Note: the PDK is modified. The flow below ran on ASAP7 with modified .lib files, in which the cells' delays, pin capacitances and power were randomly rescaled. The results are therefore not those of the original ASAP7. The other PDK files (.lef, .gds, wire RC) are unchanged.

==> src/rtl/mips_hazard_ctrl.sv <==
// Hazard and forwarding controller for the 5-stage MIPS pipeline: EX operand forwarding,
// load-use stall, branch flush, multi-cycle data-memory freeze and saturating event counters.
module mips_hazard_ctrl #(
    parameter int RA_W        = 5,
    parameter int MEM_LAT     = 1,
    parameter int FLUSH_DEPTH = 3,
    parameter int CNT_W       = 16
) (
    input  logic             clk,
    input  logic             rst,
    input  logic [RA_W-1:0]  id_rs,
    input  logic [RA_W-1:0]  id_rt,
    input  logic             id_uses_rt,
    input  logic [RA_W-1:0]  ex_rs,
    input  logic [RA_W-1:0]  ex_rt,
    input  logic             ex_mem_read,
    input  logic             ex_reg_write,
    input  logic [RA_W-1:0]  ex_write_reg,
    input  logic             mem_reg_write,
    input  logic [RA_W-1:0]  mem_write_reg,
    input  logic             wb_reg_write,
    input  logic [RA_W-1:0]  wb_write_reg,
    input  logic             mem_access,
    input  logic             branch_taken,
    input  logic             clr_cnt,
    output logic [1:0]       fwd_a,
    output logic [1:0]       fwd_b,
    output logic             pc_write,
    output logic             if_id_write,
    output logic             id_ex_bubble,
    output logic             if_id_flush,
    output logic             id_ex_flush,
    output logic             ex_mem_flush,
    output logic             mem_stall,
    output logic [CNT_W-1:0] stall_cnt,
    output logic [CNT_W-1:0] flush_cnt
);

    typedef enum logic [0:0] {
        ST_RUN     = 1'b0,
        ST_MEMWAIT = 1'b1
    } state_t;

    // First MEMWAIT count; the RUN cycle that sees the access already freezes once.
    localparam logic [3:0]       WAIT_INIT = (MEM_LAT > 1) ? 4'(MEM_LAT - 2) : 4'd0;
    localparam logic             MULTI_CYC = (MEM_LAT > 1);
    localparam logic             FLUSH_IDEX = (FLUSH_DEPTH >= 2);
    localparam logic             FLUSH_EXMEM = (FLUSH_DEPTH >= 3);
    localparam logic [CNT_W-1:0] CNT_MAX = {CNT_W{1'b1}};
    localparam logic [CNT_W-1:0] CNT_ONE = {{(CNT_W-1){1'b0}}, 1'b1};

    // EX/MEM result is younger than MEM/WB, so it takes precedence.
    function automatic logic [1:0] fwd_sel(
        input logic            m_wr,
        input logic [RA_W-1:0] m_reg,
        input logic            w_wr,
        input logic [RA_W-1:0] w_reg,
        input logic [RA_W-1:0] src
    );
        logic [1:0] sel;
        if (m_wr && (m_reg != '0) && (m_reg == src)) begin
            sel = 2'b10;
        end else if (w_wr && (w_reg != '0) && (w_reg == src)) begin
            sel = 2'b01;
        end else begin
            sel = 2'b00;
        end
        return sel;
    endfunction

    function automatic logic [CNT_W-1:0] sat_next(
        input logic             clr,
        input logic             inc,
        input logic [CNT_W-1:0] cur
    );
        logic [CNT_W-1:0] nxt;
        if (clr) begin
            nxt = '0;
        end else if (inc && (cur != CNT_MAX)) begin
            nxt = cur + CNT_ONE;
        end else begin
            nxt = cur;
        end
        return nxt;
    endfunction

    state_t           state_r, state_nx_s;
    logic [3:0]       wait_cnt_r, wait_cnt_nx_s;
    logic             mem_stall_s;
    logic             lu_s;
    logic             fl_s;
    logic             stall_evt_s;
    logic [CNT_W-1:0] stall_cnt_r, flush_cnt_r;

    assign fwd_a = fwd_sel(mem_reg_write, mem_write_reg, wb_reg_write, wb_write_reg, ex_rs);
    assign fwd_b = fwd_sel(mem_reg_write, mem_write_reg, wb_reg_write, wb_write_reg, ex_rt);

    assign lu_s = ex_mem_read && ex_reg_write && (ex_write_reg != '0) &&
                  ((ex_write_reg == id_rs) || (id_uses_rt && (ex_write_reg == id_rt)));
    assign fl_s        = branch_taken && !mem_stall_s;
    assign stall_evt_s = (lu_s && !fl_s) || mem_stall_s;

    // Memory-latency FSM: next state, wait count and freeze request.
    always_comb begin
        state_nx_s    = state_r;
        wait_cnt_nx_s = wait_cnt_r;
        mem_stall_s   = 1'b0;
        case (state_r)
            ST_RUN: begin
                if (mem_access && MULTI_CYC) begin
                    mem_stall_s   = 1'b1;
                    state_nx_s    = ST_MEMWAIT;
                    wait_cnt_nx_s = WAIT_INIT;
                end else begin
                    state_nx_s = ST_RUN;
                end
            end
            ST_MEMWAIT: begin
                if (wait_cnt_r != 4'd0) begin
                    mem_stall_s   = 1'b1;
                    wait_cnt_nx_s = wait_cnt_r - 4'd1;
                end else begin
                    state_nx_s = ST_RUN;
                end
            end
            default: begin
                state_nx_s    = ST_RUN;
                wait_cnt_nx_s = 4'd0;
            end
        endcase
    end

    // Pipeline-register controls; freeze beats flush, flush beats load-use.
    always_comb begin
        pc_write     = 1'b1;
        if_id_write  = 1'b1;
        id_ex_bubble = 1'b0;
        if_id_flush  = 1'b0;
        id_ex_flush  = 1'b0;
        ex_mem_flush = 1'b0;
        if (mem_stall_s) begin
            pc_write    = 1'b0;
            if_id_write = 1'b0;
        end else if (fl_s) begin
            if_id_flush  = 1'b1;
            id_ex_flush  = FLUSH_IDEX;
            ex_mem_flush = FLUSH_EXMEM;
        end else if (lu_s) begin
            pc_write     = 1'b0;
            if_id_write  = 1'b0;
            id_ex_bubble = 1'b1;
        end else begin
            pc_write = 1'b1;
        end
    end

    assign mem_stall = mem_stall_s;
    assign stall_cnt = stall_cnt_r;
    assign flush_cnt = flush_cnt_r;

    // FSM state and saturating statistics counters.
    always_ff @(posedge clk or negedge rst) begin
        if (!rst) begin
            state_r     <= ST_RUN;
            wait_cnt_r  <= 4'd0;
            stall_cnt_r <= '0;
            flush_cnt_r <= '0;
        end else begin
            state_r     <= state_nx_s;
            wait_cnt_r  <= wait_cnt_nx_s;
            stall_cnt_r <= sat_next(clr_cnt, stall_evt_s, stall_cnt_r);
            flush_cnt_r <= sat_next(clr_cnt, fl_s, flush_cnt_r);
        end
    end

endmodule

==> config.mk <==
export PLATFORM = asap7
export DESIGN_NAME = mips_hazard_ctrl
export DESIGN_NICKNAME = d
export VERILOG_FILES = /design/src/rtl/mips_hazard_ctrl.sv
export SDC_FILE = /design/constraint.sdc
export NUM_CORES = 1
export LEC_CHECK = 0
export ABC_AREA = 1
export ABC_CLOCK_PERIOD_IN_PS = 330
export BUFFER_PORTS_ARGS = -buffer_cell BUFx2_ASAP7_75t_R
export CORE_ASPECT_RATIO = 0.5
export CORE_UTILIZATION = 35
export CORNER = TC
export DETAILED_ROUTE_END_ITERATION = 16
export GPL_TIMING_DRIVEN = 0
export SETUP_SLACK_MARGIN = 50.0
export SYNTH_ARGS = -nofsm -noshare
export SYNTH_HDL_FRONTEND = slang
export SYNTH_SLANG_ARGS = --single-unit
export TC_NLDM_LIB_FILES = /design/modified/asap7sc7p5t_AO_RVT_TT_nldm_211120.lib /design/modified/asap7sc7p5t_INVBUF_RVT_TT_nldm_220122.lib /design/modified/asap7sc7p5t_OA_RVT_TT_nldm_211120.lib /design/modified/asap7sc7p5t_SIMPLE_RVT_TT_nldm_211120.lib /design/modified/asap7sc7p5t_SEQ_RVT_TT_nldm_220123.lib
==> constraint.sdc <==
# times in ps, capacitances in fF
create_clock -name clk -period 330 [get_ports clk]
set_clock_uncertainty 20 [all_clocks]
set_input_delay 33 -clock clk [delete_from_list [all_inputs] [get_ports clk]]
set_output_delay 33 -clock clk [all_outputs]
set_load 3 [all_outputs]
==> asap7_excerpts/config.mk <==
# Excerpt of asap7/config.mk
# The design's config.mk overrides what is set with ?=.
export DONT_USE_CELLS          = *x1p*_ASAP7* *xp*_ASAP7*
export DONT_USE_CELLS          += SDF* ICG*
export IO_PLACER_H             ?= M4
export IO_PLACER_V             ?= M5
export PLACE_DENSITY ?= 0.60
export MIN_ROUTING_LAYER       ?= M2
export MIN_CLK_ROUTING_LAYER   ?= M4
export MAX_ROUTING_LAYER       ?= M7
==> asap7_excerpts/tech.lef <==
# Excerpt of asap7/lef/asap7_tech_1x_201209.lef
LAYER M2
  TYPE ROUTING ;
  DIRECTION HORIZONTAL ;
  WIDTH 0.018 ;
  PITCH 0.045 0.036 ;
END M2
LAYER M3
  TYPE ROUTING ;
  DIRECTION VERTICAL ;
  PITCH 0.036 ;
  WIDTH 0.018 ;
END M3
LAYER M4
  TYPE ROUTING ;
  DIRECTION HORIZONTAL ;
  PITCH 0.048 ;
  WIDTH 0.024 ;
END M4
LAYER M5
  TYPE ROUTING ;
  DIRECTION VERTICAL ;
  PITCH 0.048 ;
  WIDTH 0.024 ;
END M5
LAYER M6
  TYPE ROUTING ;
  DIRECTION HORIZONTAL ;
  PITCH 0.064 ;
  WIDTH 0.032 ;
END M6
LAYER M7
  TYPE ROUTING ;
  DIRECTION VERTICAL ;
  PITCH 0.064 ;
  WIDTH 0.032 ;
  TYPE ROUTING ;
  DIRECTION VERTICAL ;
END M7
# Excerpt of asap7/lef/asap7sc7p5t_28_R_1x_220121a.lef
SITE asap7sc7p5t
  CLASS CORE ;
  SIZE 0.054 BY 0.270 ;
END asap7sc7p5t
==> asap7_excerpts/setRC.tcl <==
# Excerpt of asap7/setRC.tcl
# Resistance in kohm and capacitance in fF, per um of wire. Final timing uses extracted values instead.
set_layer_rc -layer M2 -resistance 4.62311E-02 -capacitance 1.84542E-01
set_layer_rc -layer M3 -resistance 3.63251E-02 -capacitance 1.53955E-01
set_layer_rc -layer M4 -resistance 2.03083E-02 -capacitance 1.89434E-01
set_layer_rc -layer M5 -resistance 1.93005E-02 -capacitance 1.71593E-01
set_layer_rc -layer M6 -resistance 1.18619E-02 -capacitance 1.76146E-01
set_layer_rc -layer M7 -resistance 1.25311E-02 -capacitance 1.47030E-01
set_wire_rc -signal -resistance 3.23151E-02 -capacitance 1.73323E-01
set_wire_rc -clock -resistance 5.13971E-02 -capacitance 1.44549E-01
==> asap7_excerpts/modified/cells.lib <==
/* modified .lib: these are not the original PDK's values */
/* Excerpt of the modified library that the flow read. Cells: for some kinds of gate, the type with
   the most instances after synthesis of the first run. It also covers part of the worst setup path
   after synthesis of the first run. Delay tables are given for some arcs of that path, cut to the
   rows and columns near its slews and loads. The other tables are samples, cut to their first index
   points. All files have the units and conditions of the first. Everything else is left out. */
/* /design/modified/asap7sc7p5t_AO_RVT_TT_nldm_211120.lib (modified) */
library (asap7sc7p5t_AO_RVT_TT_nldm_211120) {
  delay_model : table_lookup;
  capacitive_load_unit (1,ff);
  leakage_power_unit : "1pW";
  time_unit : "1ps";
  voltage_unit : "1V";
  nom_voltage : 0.7;
  lu_table_template (delay_template_7x7_x1) {
    variable_1 : input_net_transition;
    variable_2 : total_output_net_capacitance;
  }
  power_lut_template (power_template_7x7_x1) {
    variable_1 : input_transition_time;
    variable_2 : total_output_net_capacitance;
  }
  cell (AOI21x1_ASAP7_75t_R) {
    area : 0.11664;
    leakage_power () {
      value : 57.1316;
    }
    pin (Y) {
      direction : output;
      function : "(!A1 * !B) + (!A2 * !B)";
      timing () {
        related_pin : "A1";
        timing_sense : negative_unate;
        timing_type : combinational;
        cell_rise (delay_template_7x7_x1) {
          index_1 ("20, 40");
          index_2 ("5.76, 11.52");
          values ( \
            "22.5355, 37.5532", \
            "25.9675, 41.0346" \
          );
        }
      }
      internal_power () {
        related_pin : "B";
        when : "(!A1 * !A2)";
        rise_power (power_template_7x7_x1) {
          index_1 ("5, 10");
          index_2 ("0.36, 0.72, 1.44");
          values ( \
            "0.238438, 0.242148, 0.246675", \
            "0.233037, 0.237652, 0.241826" \
          );
        }
      }
    }
    pin (A1) {
      direction : input;
      capacitance : 1.37952;
    }
    pin (A2) {
      direction : input;
      capacitance : 1.19448;
    }
    pin (B) {
      direction : input;
      capacitance : 1.40662;
    }
  }
}
/* /design/modified/asap7sc7p5t_INVBUF_RVT_TT_nldm_220122.lib (modified) */
library (asap7sc7p5t_INVBUF_RVT_TT_nldm_211120) {
  lu_table_template (delay_template_7x7_x1) {
    variable_1 : input_net_transition;
    variable_2 : total_output_net_capacitance;
  }
  cell (BUFx2_ASAP7_75t_R) {
    area : 0.0729;
    leakage_power () {
      value : 100.955;
    }
    pin (Y) {
      direction : output;
      function : "A";
      timing () {
        related_pin : "A";
        timing_sense : positive_unate;
        timing_type : combinational;
        cell_rise (delay_template_7x7_x1) {
          index_1 ("5, 10, 20");
          index_2 ("1.44, 2.88, 5.76");
          values ( \
            "17.1391, 20.4947, 26.5415", \
            "18.9382, 22.2233, 28.3809", \
            "22.2077, 25.515, 31.5351" \
          );
        }
      }
    }
    pin (A) {
      direction : input;
      capacitance : 0.625106;
    }
  }
  cell (INVx1_ASAP7_75t_R) {
    area : 0.04374;
    leakage_power () {
      value : 39.3923;
    }
    pin (Y) {
      direction : output;
      function : "!A";
      timing () {
        related_pin : "A";
        timing_sense : negative_unate;
        timing_type : combinational;
        cell_rise (delay_template_7x7_x1) {
          index_1 ("5, 10, 20");
          index_2 ("0.72, 1.44, 2.88");
          values ( \
            "6.35458, 9.05395, 14.3295", \
            "8.00341, 10.6866, 15.9279", \
            "10.6657, 14.0471, 19.4714" \
          );
        }
      }
    }
    pin (A) {
      direction : input;
      capacitance : 0.613729;
    }
  }
}
/* /design/modified/asap7sc7p5t_OA_RVT_TT_nldm_211120.lib (modified) */
library (asap7sc7p5t_OA_RVT_TT_nldm_211120) {
  lu_table_template (delay_template_7x7_x1) {
    variable_1 : input_net_transition;
    variable_2 : total_output_net_capacitance;
  }
  cell (OA21x2_ASAP7_75t_R) {
    area : 0.10206;
    leakage_power () {
      value : 108.471;
    }
    pin (Y) {
      direction : output;
      function : "(A1 * B) + (A2 * B)";
      timing () {
        related_pin : "A1";
        timing_sense : positive_unate;
        timing_type : combinational;
        cell_rise (delay_template_7x7_x1) {
          index_1 ("5, 10");
          index_2 ("1.44, 2.88, 5.76");
          values ( \
            "19.3521, 22.7357, 28.6084", \
            "20.7475, 24.1287, 29.9942" \
          );
        }
      }
    }
    pin (A1) {
      direction : input;
      capacitance : 0.732183;
    }
    pin (A2) {
      direction : input;
      capacitance : 0.772056;
    }
    pin (B) {
      direction : input;
      capacitance : 0.755903;
    }
  }
}
/* /design/modified/asap7sc7p5t_SIMPLE_RVT_TT_nldm_211120.lib (modified) */
library (asap7sc7p5t_SIMPLE_RVT_TT_nldm_211120) {
  lu_table_template (delay_template_7x7_x1) {
    variable_1 : input_net_transition;
    variable_2 : total_output_net_capacitance;
  }
  power_lut_template (power_template_7x7_x1) {
    variable_1 : input_transition_time;
    variable_2 : total_output_net_capacitance;
  }
  cell (AND3x1_ASAP7_75t_R) {
    area : 0.08748;
    leakage_power () {
      value : 41.3116;
    }
    pin (Y) {
      direction : output;
      function : "(A * B * C)";
    }
    pin (A) {
      direction : input;
      capacitance : 0.613345;
    }
    pin (B) {
      direction : input;
      capacitance : 0.575136;
    }
    pin (C) {
      direction : input;
      capacitance : 0.574382;
    }
  }
  cell (AND4x1_ASAP7_75t_R) {
    area : 0.10206;
    pin (Y) {
      direction : output;
      function : "(A * B * C * D)";
      timing () {
        related_pin : "A";
        timing_sense : positive_unate;
        timing_type : combinational;
        cell_rise (delay_template_7x7_x1) {
          index_1 ("20, 40");
          index_2 ("1.44, 2.88, 5.76");
          values ( \
            "24.0119, 28.8964, 37.4806", \
            "27.679, 32.5673, 41.19" \
          );
        }
      }
    }
    pin (A) {
      direction : input;
      capacitance : 0.618405;
    }
    pin (B) {
      direction : input;
      capacitance : 0.574622;
    }
    pin (C) {
      direction : input;
      capacitance : 0.571276;
    }
    pin (D) {
      direction : input;
      capacitance : 0.59049;
    }
  }
  cell (NAND2x1_ASAP7_75t_R) {
    area : 0.08748;
    leakage_power () {
      value : 39.2313;
    }
    pin (Y) {
      direction : output;
      function : "(!A) + (!B)";
      timing () {
        related_pin : "A";
        timing_sense : negative_unate;
        timing_type : combinational;
        cell_rise (delay_template_7x7_x1) {
          index_1 ("10, 20");
          index_2 ("0.72, 1.44, 2.88");
          values ( \
            "10.6414, 13.3355, 18.4063", \
            "13.8606, 16.504, 21.6375" \
          );
        }
      }
    }
    pin (A) {
      direction : input;
      capacitance : 1.13871;
    }
    pin (B) {
      direction : input;
      capacitance : 1.13888;
    }
  }
  cell (NAND2x2_ASAP7_75t_R) {
    area : 0.1458;
    pin (Y) {
      direction : output;
      function : "(!A) + (!B)";
      timing () {
        related_pin : "B";
        timing_sense : negative_unate;
        timing_type : combinational;
        cell_fall (delay_template_7x7_x1) {
          index_1 ("20, 40, 80");
          index_2 ("2.88, 5.76, 11.52, 23.04");
          values ( \
            "11.6816, 15.7355, 22.9509, 37.5821", \
            "15.0183, 20.5374, 28.9764, 43.5256", \
            "18.9756, 26.5151, 38.1242, 55.348" \
          );
        }
      }
    }
    pin (A) {
      direction : input;
      capacitance : 2.21036;
    }
    pin (B) {
      direction : input;
      capacitance : 2.34545;
    }
  }
  cell (NOR2x1_ASAP7_75t_R) {
    area : 0.08748;
    leakage_power () {
      value : 51.6996;
    }
    pin (Y) {
      direction : output;
      function : "(!A * !B)";
    }
    pin (A) {
      direction : input;
      capacitance : 1.13154;
    }
    pin (B) {
      direction : input;
      capacitance : 1.14941;
    }
  }
  cell (NOR2x2_ASAP7_75t_R) {
    area : 0.1458;
    pin (Y) {
      direction : output;
      function : "(!A * !B)";
      timing () {
        related_pin : "B";
        timing_sense : negative_unate;
        timing_type : combinational;
        cell_rise (delay_template_7x7_x1) {
          index_1 ("20, 40");
          index_2 ("2.88, 5.76, 11.52");
          values ( \
            "17.7711, 24.1843, 36.8047", \
            "22.7502, 31.0234, 43.9976" \
          );
        }
      }
    }
    pin (A) {
      direction : input;
      capacitance : 2.18179;
    }
    pin (B) {
      direction : input;
      capacitance : 2.31744;
    }
  }
  cell (OR3x1_ASAP7_75t_R) {
    area : 0.08748;
    leakage_power () {
      value : 69.1505;
    }
    pin (Y) {
      direction : output;
      function : "(A) + (B) + (C)";
      timing () {
        related_pin : "A";
        timing_sense : positive_unate;
        timing_type : combinational;
        cell_rise (delay_template_7x7_x1) {
          index_1 ("5, 10, 20");
          index_2 ("0.72, 1.44, 2.88");
          values ( \
            "14.5021, 17.8378, 24.177", \
            "16.3286, 19.658, 26.0072", \
            "19.4624, 22.7999, 29.156" \
          );
        }
      }
    }
    pin (A) {
      direction : input;
      capacitance : 0.63883;
    }
    pin (B) {
      direction : input;
      capacitance : 0.597307;
    }
    pin (C) {
      direction : input;
      capacitance : 0.597616;
    }
  }
  cell (TIEHIx1_ASAP7_75t_R) {
    area : 0.04374;
    leakage_power () {
      value : 0.57871;
    }
    pin (H) {
      direction : output;
      function : "1";
    }
  }
  cell (XNOR2x2_ASAP7_75t_R) {
    area : 0.16038;
    leakage_power () {
      value : 130.095;
    }
    pin (Y) {
      direction : output;
      function : "(A * B) + (!A * !B)";
      timing () {
        related_pin : "A";
        timing_sense : positive_unate;
        timing_type : combinational;
        when : "B";
        cell_rise (delay_template_7x7_x1) {
          index_1 ("5, 10");
          index_2 ("1.44, 2.88, 5.76");
          values ( \
            "15.8643, 18.5416, 23.1395", \
            "16.7008, 19.3777, 23.9765" \
          );
        }
      }
      internal_power () {
        related_pin : "B";
        when : "!A";
        rise_power (power_template_7x7_x1) {
          index_1 ("5, 10");
          index_2 ("1.44, 2.88");
          values ( \
            "0.53866, 0.547282", \
            "0.534305, 0.54257" \
          );
        }
      }
    }
    pin (A) {
      direction : input;
      capacitance : 1.26445;
    }
    pin (B) {
      direction : input;
      capacitance : 1.22245;
    }
  }
}
/* /design/modified/asap7sc7p5t_SEQ_RVT_TT_nldm_220123.lib (modified) */
library (asap7sc7p5t_SEQ_RVT_TT_nldm_220123) {
  lu_table_template (delay_template_7x7) {
    variable_1 : input_net_transition;
    variable_2 : total_output_net_capacitance;
  }
  power_lut_template (passive_power_template_7x1) {
    variable_1 : input_transition_time;
  }
  cell (DFFASRHQNx1_ASAP7_75t_R) {
    area : 0.37908;
    leakage_power () {
      value : 176.019;
    }
    pin (QN) {
      direction : output;
      function : "IQN";
      timing () {
        related_pin : "CLK";
        timing_sense : non_unate;
        timing_type : rising_edge;
        cell_fall (delay_template_7x7) {
          index_1 ("5, 10");
          index_2 ("1.44, 2.88, 5.76");
          values ( \
            "41.2744, 47.7234, 57.2582", \
            "42.4991, 48.9512, 58.4859" \
          );
        }
      }
    }
    pin (CLK) {
      direction : input;
      capacitance : 0.435125;
      internal_power () {
        when : "(!D * !RESETN * !SETN * !QN)";
        rise_power (passive_power_template_7x1) {
          index_1 ("5, 10, 20");
          values ( \
            "0.162879, 0.161106, 0.158129" \
          );
        }
      }
    }
    pin (D) {
      direction : input;
      capacitance : 0.527978;
    }
    pin (RESETN) {
      direction : input;
      capacitance : 0.695403;
    }
    pin (SETN) {
      direction : input;
      capacitance : 1.01468;
    }
    ff (IQN,IQNN) {
      clear : "!SETN";
      clocked_on : "CLK";
      next_state : "!D";
      preset : "!RESETN";
    }
  }
}
(results with the modified .lib)
Use of the excerpt's cells after synthesis of the first run.
Cells by type: INVx1 (number 39, total area 1.706 µm²); DFFASRHQNx1 (number 37, total area 14.026 µm²); NAND2x1 (number 35, total area 3.062 µm²); AOI21x1 (number 32, total area 3.732 µm²); AND3x1 (number 28, total area 2.449 µm²); XNOR2x2 (number 26, total area 4.170 µm²); NOR2x1 (number 20, total area 1.750 µm²); BUFx2 (number 7, total area 0.510 µm²); OR3x1 (number 6, total area 0.525 µm²); NAND2x2 (number 3, total area 0.437 µm²); AND4x1 (number 3, total area 0.306 µm²); NOR2x2 (number 2, total area 0.292 µm²); OA21x2 (number 2, total area 0.204 µm²); TIEHIx1 (number 1, total area 0.044 µm²); other types (18) (number 79, total area 9.550 µm²); total (number 320, total area 42.763 µm²).

Slew, load and delay along the worst setup path after synthesis of the first run. OpenSTA, ideal clock, no wires.

Path kind: flip-flop to flip-flop. Launch clock arrival: 0.0 ps.

Arc by arc: DFFASRHQNx1 (timing arc CLK to QN, edge in and out rise to fall, input slew 0.0 ps, fanout 3, output load 4.18 fF, cell delay 50.8 ps, arrival at the output 50.8 ps); NOR2x2 (timing arc B to Y, edge in and out fall to rise, input slew 32.9 ps, fanout 5, output load 4.30 fF, cell delay 24.7 ps, arrival at the output 75.5 ps); AND4x1 (timing arc A to Y, edge in and out rise to rise, input slew 31.7 ps, fanout 3, output load 2.32 fF, cell delay 29.1 ps, arrival at the output 104.7 ps); AND4x1 (timing arc A to Y, edge in and out rise to rise, input slew 20.0 ps, fanout 4, output load 5.30 fF, cell delay 36.1 ps, arrival at the output 140.8 ps); NAND2x2 (timing arc B to Y, edge in and out rise to fall, input slew 37.2 ps, fanout 9, output load 6.81 fF, cell delay 21.4 ps, arrival at the output 162.2 ps); AOI21x1 (timing arc A1 to Y, edge in and out fall to rise, input slew 27.1 ps, fanout 8, output load 8.57 fF, cell delay 31.1 ps, arrival at the output 193.3 ps); NAND2x1 (timing arc B to Y, edge in and out rise to fall, input slew 54.5 ps, fanout 1, output load 1.10 fF, cell delay 14.4 ps, arrival at the output 207.7 ps); NAND2x1 (timing arc A to Y, edge in and out fall to rise, input slew 17.4 ps, fanout 1, output load 0.53 fF, cell delay 12.3 ps, arrival at the output 220.0 ps).

Arrival time: 220.0 ps. Required time: 295.1 ps. Slack: 75.2 ps.

(results with the modified .lib)
==> results_dict.tcl, run 1 <==
set metrics [dict create \
    outcome "completed" \
    via_count 3209 \
    drv_cap 0 \
    cts_buffer_depth 2 \
    mostFrequentLayoutCells "BUFx2 (92), INVx1 (40), DFFASRHQNx1 (37), TIEHIx1 (37), NAND2x1 (35)" \
    timing_worst_slew_pin_value_ps 166 \
    path_class "flop to flop" \
    drv_slew 0 \
    synth-async-reset-ratio_pct 100 \
    ys_ff_latch 37 \
    routedWlPerCell_um 1.70 \
    rsz0062_at_grt "no" \
    period_minus_slack_ps 274 \
    die_area_um2 173 \
    die_y_um 9.82 \
    dr.pass1.iters 2 \
    p_leak_uw 0.0259 \
    cp-start-kind "flop" \
    coreArea_um2 118 \
    gr-total-overflow 0 \
    setup_viol_count_final 0 \
    diodes 0 \
    ys_warn_count 1 \
    critical_path_peak_fanout 10 \
    synth-seq-area-share_pct 32.8 \
    mostFrequentLayoutCell "BUFx2" \
    gp_congestion 0.529 \
    arrival_ps 298 \
    die_w_um 17.6 \
    crit_required_ps 354 \
    vias_per_cell 6.21 \
    nets 505 \
    start_util_pct 36.2 \
    layout-drive-gt1-share_pct 40.6 \
    end_kind "flop" \
    grt_pass1_wl_mm 1.38 \
    syn_avg_cell_area_um2 0.134 \
    io_pins 88 \
    grt_max_degree 38 \
    final_util_pct 45.8 \
    clock.fmax_mhz 3650 \
    min_path_type "input port to async pin" \
    wl_um 881 \
    fillCellCount 666 \
    grt_pass1_vias 3012 \
    cts.clk_slew.worst_paths_ps 22 \
    ir_worst_vdd_mv 1.17 \
    first_iter_violations 74 \
    clk_latency_ps 57 \
    cts-root-buf "BUFx4" \
    drc_errors 0 \
    finalCritPeriodShare_pct 83.0 \
    final.setup.tns_ps 0 \
    ant_nets 0 \
    syn_area_um2 42.8 \
    synthCells 320 \
    cts.htree.levels 2 \
    grt_usage_pct 6.21 \
    port_buffers 86 \
    cts.sinks 37 \
    area_growth_pct 26.5 \
    final-instance-count-excl-fill 517 \
    slew_headroom_pct 48.2 \
    powerDensity_nw_per_um2 3690 \
    synth_cell_types 32 \
    numCtsBuffers 5 \
    hold_viol_final 0 \
    placedCellCount 498 \
    dpl.hpwl_um 698 \
    rows 28 \
    ys.flop_type "DFFASRHQNx1" \
    cts_tree "built" \
]
## synthesized netlist by cell type, types with 5 or more instances
master | number | area share (%)
NAND2x1 | 35 | 7.2
XOR2x2 | 17 | 6.4
INVx1 | 39 | 4.0
AO21x1 | 24 | 4.9
XNOR2x2 | 26 | 9.8
AOI21x1 | 32 | 8.7
BUFx2 | 7 | 1.2
AND2x2 | 12 | 2.5
DFFASRHQNx1 | 37 | 33
AOI211x1 | 5 | 2.0
NOR2x1 | 20 | 4.1
AND3x1 | 28 | 5.7
OR3x1 | 6 | 1.2
## layer usage
layer	up-vias	routed length, um	global-route usage [%]
M3	140	397	11.4
M4	57	64	2.03
M5	0	49	2.58
M6	0	0	0
M7	-	0	0
M1	1275	-	-
M2	1737	369	14.5
## sequential cells by signal (all words and copies together), names as in the netlist
name / flops
flush_cnt: 16
stall_cnt: 16
wait_cnt_r: 4
state_r: 1
## power breakdown
part	leakage, uW	internal [uW]	switching, uW	total [uW]
registers	0.00318	45.8	2.35	48.1
logic	0.0219	33.1	37.1	70.2
clock network	0.000764	36.3	45.2	81.4
total	0.0259	115	84.7	200
## what timing repair did
| item | CTS | global route |
|---|---|---|
| pin swaps | 1 | 2 |
| setup buffers | 5 | 5 |
| setup endpoints to repair | 5 | 9 |
| hold buffers | 1 | 0 |
| endpoints found under the hold margin | 21 | 0 |
| resized for setup | 1 | 2 |
## cell families (layout without fill, tap and decap cells)
family / Yosys count / count (layout) / share of synthesized area (%)
buf+inv: 52 / 157 / 6.68
xor+xnor: 43 / 43 / 16.1
compound gates: 65 / 65 / 16.9
other cells: 1 / 37 / 0.102
simple gates: 122 / 122 / 27.3
flops: 37 / 37 / 32.8
## worst max-delay path, cell delays in order (launching register included)
cell         delay, ps
DFFASRHQNx1         54
NOR2x2              24
AND3x1              30
AND3x4              24
AND3x1              25
AOI21x1             20
BUFx6f              32
AO21x1              19
AOI21x1              8
## path summary, 6_finish.rpt
path | endpoint | start | depth (start not counted) | slack, ps
setup / recovery | flush_cnt[9] | flush_cnt[0] | 8 | 56
hold / removal | flush_cnt[15] | rst | 2 | 8
setup reg to reg | flush_cnt[9] | flush_cnt[0] | 8 | 56
hold reg to reg | wait_cnt_r[3] | wait_cnt_r[3] | 1 | 18
max in group asynchronous | flush_cnt[4] | rst | 2 | 247
min in group clk | flush_cnt[4] | clr_cnt | 4 | 9
## per-stage QoR
stage	cell area, um^2	hold slack (ps)	total power, uW	worst slack (ps)
after CTS	53.6	6.87	201	51.3
final	54.1	8.14	200	56.2
after floorplan	44.3	-2.03	96.3	75.2
after global routing	54.1	7.56	209	50.1
after global placement	52.2	18.6	118	51.1
after detailed placement	52.2	18.5	118	51.6
## final cells by class
| class | count | area [um^2] | area share [%] |
|---|---|---|---|
| Clock buffer | 7 | 0.802 | 1.48 |
| Buffer | 11 | 1.05 | 1.94 |
| Tap cell | 56 | 1.63 | 3.02 |
| Inverter | 41 | 1.82 | 3.37 |
| Clock inverter | 1 | 0.0437 | 0.0809 |
| Multi-Input combinational cell | 230 | 25.9 | 47.8 |
| Tie cell | 37 | 1.62 | 2.99 |
| Timing Repair Buffer | 97 | 7.23 | 13.4 |
| Sequential cell | 37 | 14.0 | 25.9 |
Note: power is estimated with default switching activity, not from simulation.
==> inputs of run 2 (changes only) <==
--- a/config.mk
+++ b/config.mk
@@ -6,7 +6,7 @@
 export NUM_CORES = 1
 export LEC_CHECK = 0
 export ABC_AREA = 1
-export ABC_CLOCK_PERIOD_IN_PS = 330
+export ABC_CLOCK_PERIOD_IN_PS = 234
 export BUFFER_PORTS_ARGS = -buffer_cell BUFx2_ASAP7_75t_R
 export CORE_ASPECT_RATIO = 0.5
 export CORE_UTILIZATION = 35
==> constraint.sdc (replaced) <==
# times in ps, capacitances in fF
create_clock -name clk -period 234 [get_ports clk]
set_clock_uncertainty 20 [all_clocks]
set_input_delay 23.4 -clock clk [delete_from_list [all_inputs] [get_ports clk]]
set_output_delay 23.4 -clock clk [all_outputs]
set_load 3 [all_outputs]
(results with the modified .lib)
==> run 2 against run 1 <==
Cell count grew 11%. The flow now finishes with violations (setup timing). Sequential power rose by 42%. Register-to-register slack got worse by 70 ps. Sequential cell count did not move. Wire length increased by 9.9%.
==> results_dict.tcl, run 2 (same netlist as run 1, synthesis figures left out) <==
set metrics [dict create \
    powerDensity_nw_per_um2 4510 \
    wl_um 968 \
    hold_viol_final 0 \
    grt_usage_pct 6.93 \
    max_stage_delay_ps 45 \
    numCtsBuffers 5 \
    critPathTopFamily "simple AND/OR/NAND/NOR gates" \
    clock.fmax_mhz 3820 \
    ant_nets 0 \
    slew_headroom_pct 47.9 \
    fillCellCount 634 \
    outcome "complete, but fails checks" \
    violations "setup timing" \
    dr.pass1.iters 4 \
    post_dp_cell_area_um2 53.3 \
    die_w_um 17.6 \
    rsz0062_at_grt "yes" \
    first_iter_violations 43 \
    die_area_um2 173 \
    mostFrequentLayoutCell "BUFx3" \
    p_leak_uw 0.0460 \
    vias_per_cell 6.07 \
    path_class "flop to output pin" \
    dpl.hpwl_um 717 \
    period_minus_slack_ps 262 \
    end_kind "output pin" \
    ir_worst_vdd_mv 1.63 \
    critical_path_peak_fanout 4 \
    min_path_type "input port to async pin" \
    cts.clk_slew.worst_paths_ps 21 \
    cp-start-kind "flop" \
    final.setup.tns_ps -262 \
    crit_required_ps 191 \
    cts.htree.levels 2 \
    drv_cap 0 \
    cts.sinks 37 \
    cts-root-buf "BUFx4" \
    timing_worst_slew_pin_value_ps 167 \
    whs_ps 1.72 \
    ff2ff_path_depth 8 \
    grt_max_degree 38 \
    final-instance-count-excl-fill 576 \
    crit_buf_inv 2 \
    io_pins 88 \
    placedCellCount 498 \
    mostFrequentLayoutCells "BUFx3 (67), BUFx6f (48), BUFx2 (38), DFFASRHQNx1 (37), TIEHIx1 (37)" \
    routedWlPerCell_um 1.68 \
    layout-drive-gt1-share_pct 56.5 \
    slowest_stage "DFFASRHQNx1" \
    final_util_pct 56.1 \
    coreArea_um2 118 \
    finalCritPeriodShare_pct 112 \
    diodes 0 \
    arrival_ps 219 \
    rows 28 \
    drc_errors 0 \
    cts_tree "built" \
    area_growth_pct 54.8 \
    gr-total-overflow 0 \
    finalWorstSetupSlack_ps -28.0 \
    nets 565 \
    start_util_pct 36.2 \
    clk_latency_ps 57 \
    grt_pass1_vias 3437 \
    via_count 3494 \
    cp_cell_sequence "AND3x2, AO21x2, NAND2x2, AND2x4, AOI21x1, BUFx3, BUFx6f" \
    gp_congestion 0.546 \
    port_buffers 86 \
    fin_area_um2 66.2 \
    drv_slew 0 \
    setup_viol_count_final 33 \
    die_y_um 9.82 \
    cts_buffer_depth 2 \
    grt_pass1_wl_mm 1.55 \
    path_depth 7 \
]
[run 2: final timing paths]
path                                from            end  slack, ps
max in group asynchronous            rst  stall_cnt[10]        160
min                                  rst  flush_cnt[14]          2
min in group clk                 clr_cnt   flush_cnt[3]         12
max                        wait_cnt_r[2]       pc_write        -28
max reg2reg                 flush_cnt[1]   flush_cnt[0]        -14
min reg2reg                wait_cnt_r[3]  wait_cnt_r[3]         20
[run 2: routing by layer]
metal	vias up	global-route usage [%]	wire length, um
M2	1872	14.9	365
M3	174	13.2	464
M5	0	2.37	41
M1	1393	-	-
M4	55	3.50	96
M6	0	0	0
M7	-	0	0
[run 2: area by class of cell]
class | count | area [um^2] | area share, %
Multi-Input combinational cell | 230 | 27.2 | 41.1
Timing Repair Buffer | 157 | 17.3 | 26.2
Sequential cell | 37 | 14.0 | 21.2
Inverter | 41 | 2.42 | 3.66
Tap cell | 56 | 1.63 | 2.47
Tie cell | 37 | 1.62 | 2.44
Buffer | 11 | 1.22 | 1.85
Clock buffer | 6 | 0.685 | 1.04
Clock inverter | 1 | 0.0437 | 0.0661
[run 2: report_power, final]
| part | switching, uW | internal [uW] | total [uW] |
|---|---|---|---|
| sequential | 3.63 | 64.6 | 68.2 |
| combinational | 58.8 | 66.1 | 125 |
| clock | 60.7 | 44.5 | 105 |
| total | 123 | 175 | 298 |
[run 2: worst register-to-register path, stage by stage (launching register included)]
cell and delay, ps:
DFFASRHQNx1 55, NOR2x2 23, AND3x4 23, AND3x4 18, AND3x4 18, AOI21x1 15, BUFx3 28, XOR2x2 24
AND2x2 12
[run 2: stage by stage]
stage / total power [uW] / setup slack (ps)
2_1_floorplan: 136 / -17.0
3_3_place_gp: 167 / -35.0
3_5_place_dp: 168 / -34.8
4_1_cts: 293 / -31.1
5_1_grt: 311 / -36.6
6_report: 298 / -28.0
[run 2: what timing repair did]
action                                  CTS  global route
hold endpoints to repair                 42             0
gates resized for setup                 153            35
cloned                                    2             0
hold buffers                              2             0
pin swaps                                36            24
endpoints found under the setup margin   77            75
setup buffers                            39            28
==> inputs of run 3 (changes only) <==
--- a/config.mk
+++ b/config.mk
@@ -9,10 +9,11 @@
 export ABC_CLOCK_PERIOD_IN_PS = 234
 export BUFFER_PORTS_ARGS = -buffer_cell BUFx2_ASAP7_75t_R
 export CORE_ASPECT_RATIO = 0.5
-export CORE_UTILIZATION = 35
+export CORE_UTILIZATION = 49
 export CORNER = TC
 export DETAILED_ROUTE_END_ITERATION = 16
 export GPL_TIMING_DRIVEN = 0
+export PLACE_DENSITY = 0.78
 export SETUP_SLACK_MARGIN = 50.0
 export SYNTH_ARGS = -nofsm -noshare
 export SYNTH_HDL_FRONTEND = slang
(results with the modified .lib)
==> run 3 against run 2 <==
The run ends with hold timing, setup timing unresolved. Sequential power about the same. Utilization increased by 20 points. Sequential share of layout area increased by 0.30 points. Clock-buffer cell count unchanged. Die area decreased by 24%. Via count increased by 2.3%. First-iteration DRC count decreased by 28%. Power increased by 2.0%. Critical endpoint unchanged.
==> results_dict.tcl, run 3 (same netlist as run 1, synthesis figures left out) <==
set metrics [dict create \
    grt_usage_pct 9.34 \
    slew_headroom_pct 49.9 \
    critical_path_peak_fanout 4 \
    gr-total-overflow 0 \
    min_path_type "input port to async pin" \
    grt_pass1_wl_mm 1.61 \
    die_w_um 15.2 \
    dr.pass1.iters 4 \
    finalCritPeriodShare_pct 113 \
    grt_max_degree 38 \
    ir_worst_vdd_mv 1.96 \
    r2r-start "flush_cnt[1]" \
    cp-start-kind "flop" \
    die_area_um2 131 \
    start_util_pct 50.1 \
    rsz0062_at_grt "yes" \
    via_count 3573 \
    routedWlPerCell_um 1.79 \
    coreArea_um2 85.4 \
    first_iter_violations 31 \
    clk_latency_ps 57 \
    p_leak_uw 0.0453 \
    end_kind "output pin" \
    power_uw 304 \
    cts_tree "built" \
    final.setup.tns_ps -423 \
    io_pins 88 \
    cts.clk_slew.worst_paths_ps 24 \
    cts-root-buf "BUFx4" \
    hold_viol_final 10 \
    path_class "flop to output pin" \
    area_growth_pct 52.6 \
    wl_mm 1.02 \
    outcome "complete, but fails checks" \
    layout-drive-gt1-share_pct 56.4 \
    dpl.hpwl_um 672 \
    grt_pass1_vias 3499 \
    drv_cap 0 \
    fillCellCount 398 \
    cts_buffer_depth 2 \
    nets 562 \
    powerDensity_nw_per_um2 4660 \
    drv_slew 0 \
    cts.sinks 37 \
    whs_ps -1.40 \
    clock.fmax_mhz 3770 \
    gp_congestion 0.547 \
    port_buffers 86 \
    mostFrequentLayoutCell "BUFx3" \
    finalWorstSetupSlack_ps -31.6 \
    crit_start "wait_cnt_r[0]" \
    timing_worst_slew_pin_value_ps 160 \
    violations "hold timing, setup timing" \
    setup_viol_count_final 38 \
    ant_nets 0 \
    arrival_ps 222 \
    vias_per_cell 6.31 \
    cts.htree.levels 2 \
    period_minus_slack_ps 266 \
    crit_required_ps 191 \
    drc_errors 0 \
    numCtsBuffers 5 \
    mostFrequentLayoutCells "BUFx3 (72), BUFx6f (44), BUFx2 (38), DFFASRHQNx1 (37), TIEHIx1 (37)" \
    rows 24 \
    die_y_um 8.61 \
    diodes 0 \
]
## run 3: worst max-delay path, cell delays in order (launching register included)
cell	delay (ps)
DFFASRHQNx1	48
AND3x2	16
AO21x2	22
NAND2x2	15
AND2x4	15
AOI21x1	9
BUFx3	21
BUFx6f	17
## run 3: repair_timing
item	4_1_cts	5_1_grt
gates resized for setup	161	15
hold endpoints to repair	41	0
pin swaps	32	21
hold buffers	2	0
endpoints found under the setup margin	77	74
setup buffers	37	27
gates cloned	2	0
## run 3: worst paths after layout
| path | depth (start not counted) | end | slack [ps] |
|---|---|---|---|
| max reg2reg | 8 | flush_cnt[0] | -21 |
| min in group clk | 6 | flush_cnt[12] | 11 |
| min reg2reg | 1 | wait_cnt_r[3] | 19 |
| max | 7 | pc_write | -32 |
| max in group asynchronous | 2 | flush_cnt[14] | 164 |
| min | 2 | stall_cnt[12] | -1 |
## run 3: layer usage
metal | routed length, um | global-route usage [%] | share of wire, %
M2 | 345 | 18.7 | 34
M3 | 539 | 20.3 | 53
M4 | 88 | 3.12 | 8.7
M5 | 41 | 2.99 | 4.0
M6 | 0 | 0 | 0
M7 | 0 | 0 | 0
## run 3: through the flow
stage,setup slack [ps],cells,instance area [um^2],utilization [%],hold WS [ps]
floorplan,-17.0,356,45.4,-,-11.6
global placement,-33.0,490,53.0,62.1,18.6
detailed placement,-33.5,490,53.0,62.1,19.1
CTS,-29.9,539,62.2,72.9,1.51
global route,-39.4,566,65.3,76.4,2.22
finish,-31.6,566,65.3,76.4,-1.40
## run 3: where the power goes
part,switching [uW],total [uW],internal [uW]
Sequential,3.66,68.2,64.5
Clock,67.8,114,46.6
Combinational,59.0,122,62.8
Total,130,304,174
## run 3: area by class of cell
type | instances | area [um^2] | share of cell area [%]
tap | 48 | 1.40 | 2.14
inverter | 41 | 2.42 | 3.71
multi-input combinational | 230 | 27.2 | 41.6
sequential | 37 | 14.0 | 21.5
buffer | 11 | 1.24 | 1.90
tie | 37 | 1.62 | 2.48
clock inverter | 2 | 0.160 | 0.246
clock buffer | 6 | 0.685 | 1.05
timing repair buffer | 154 | 16.5 | 25.4
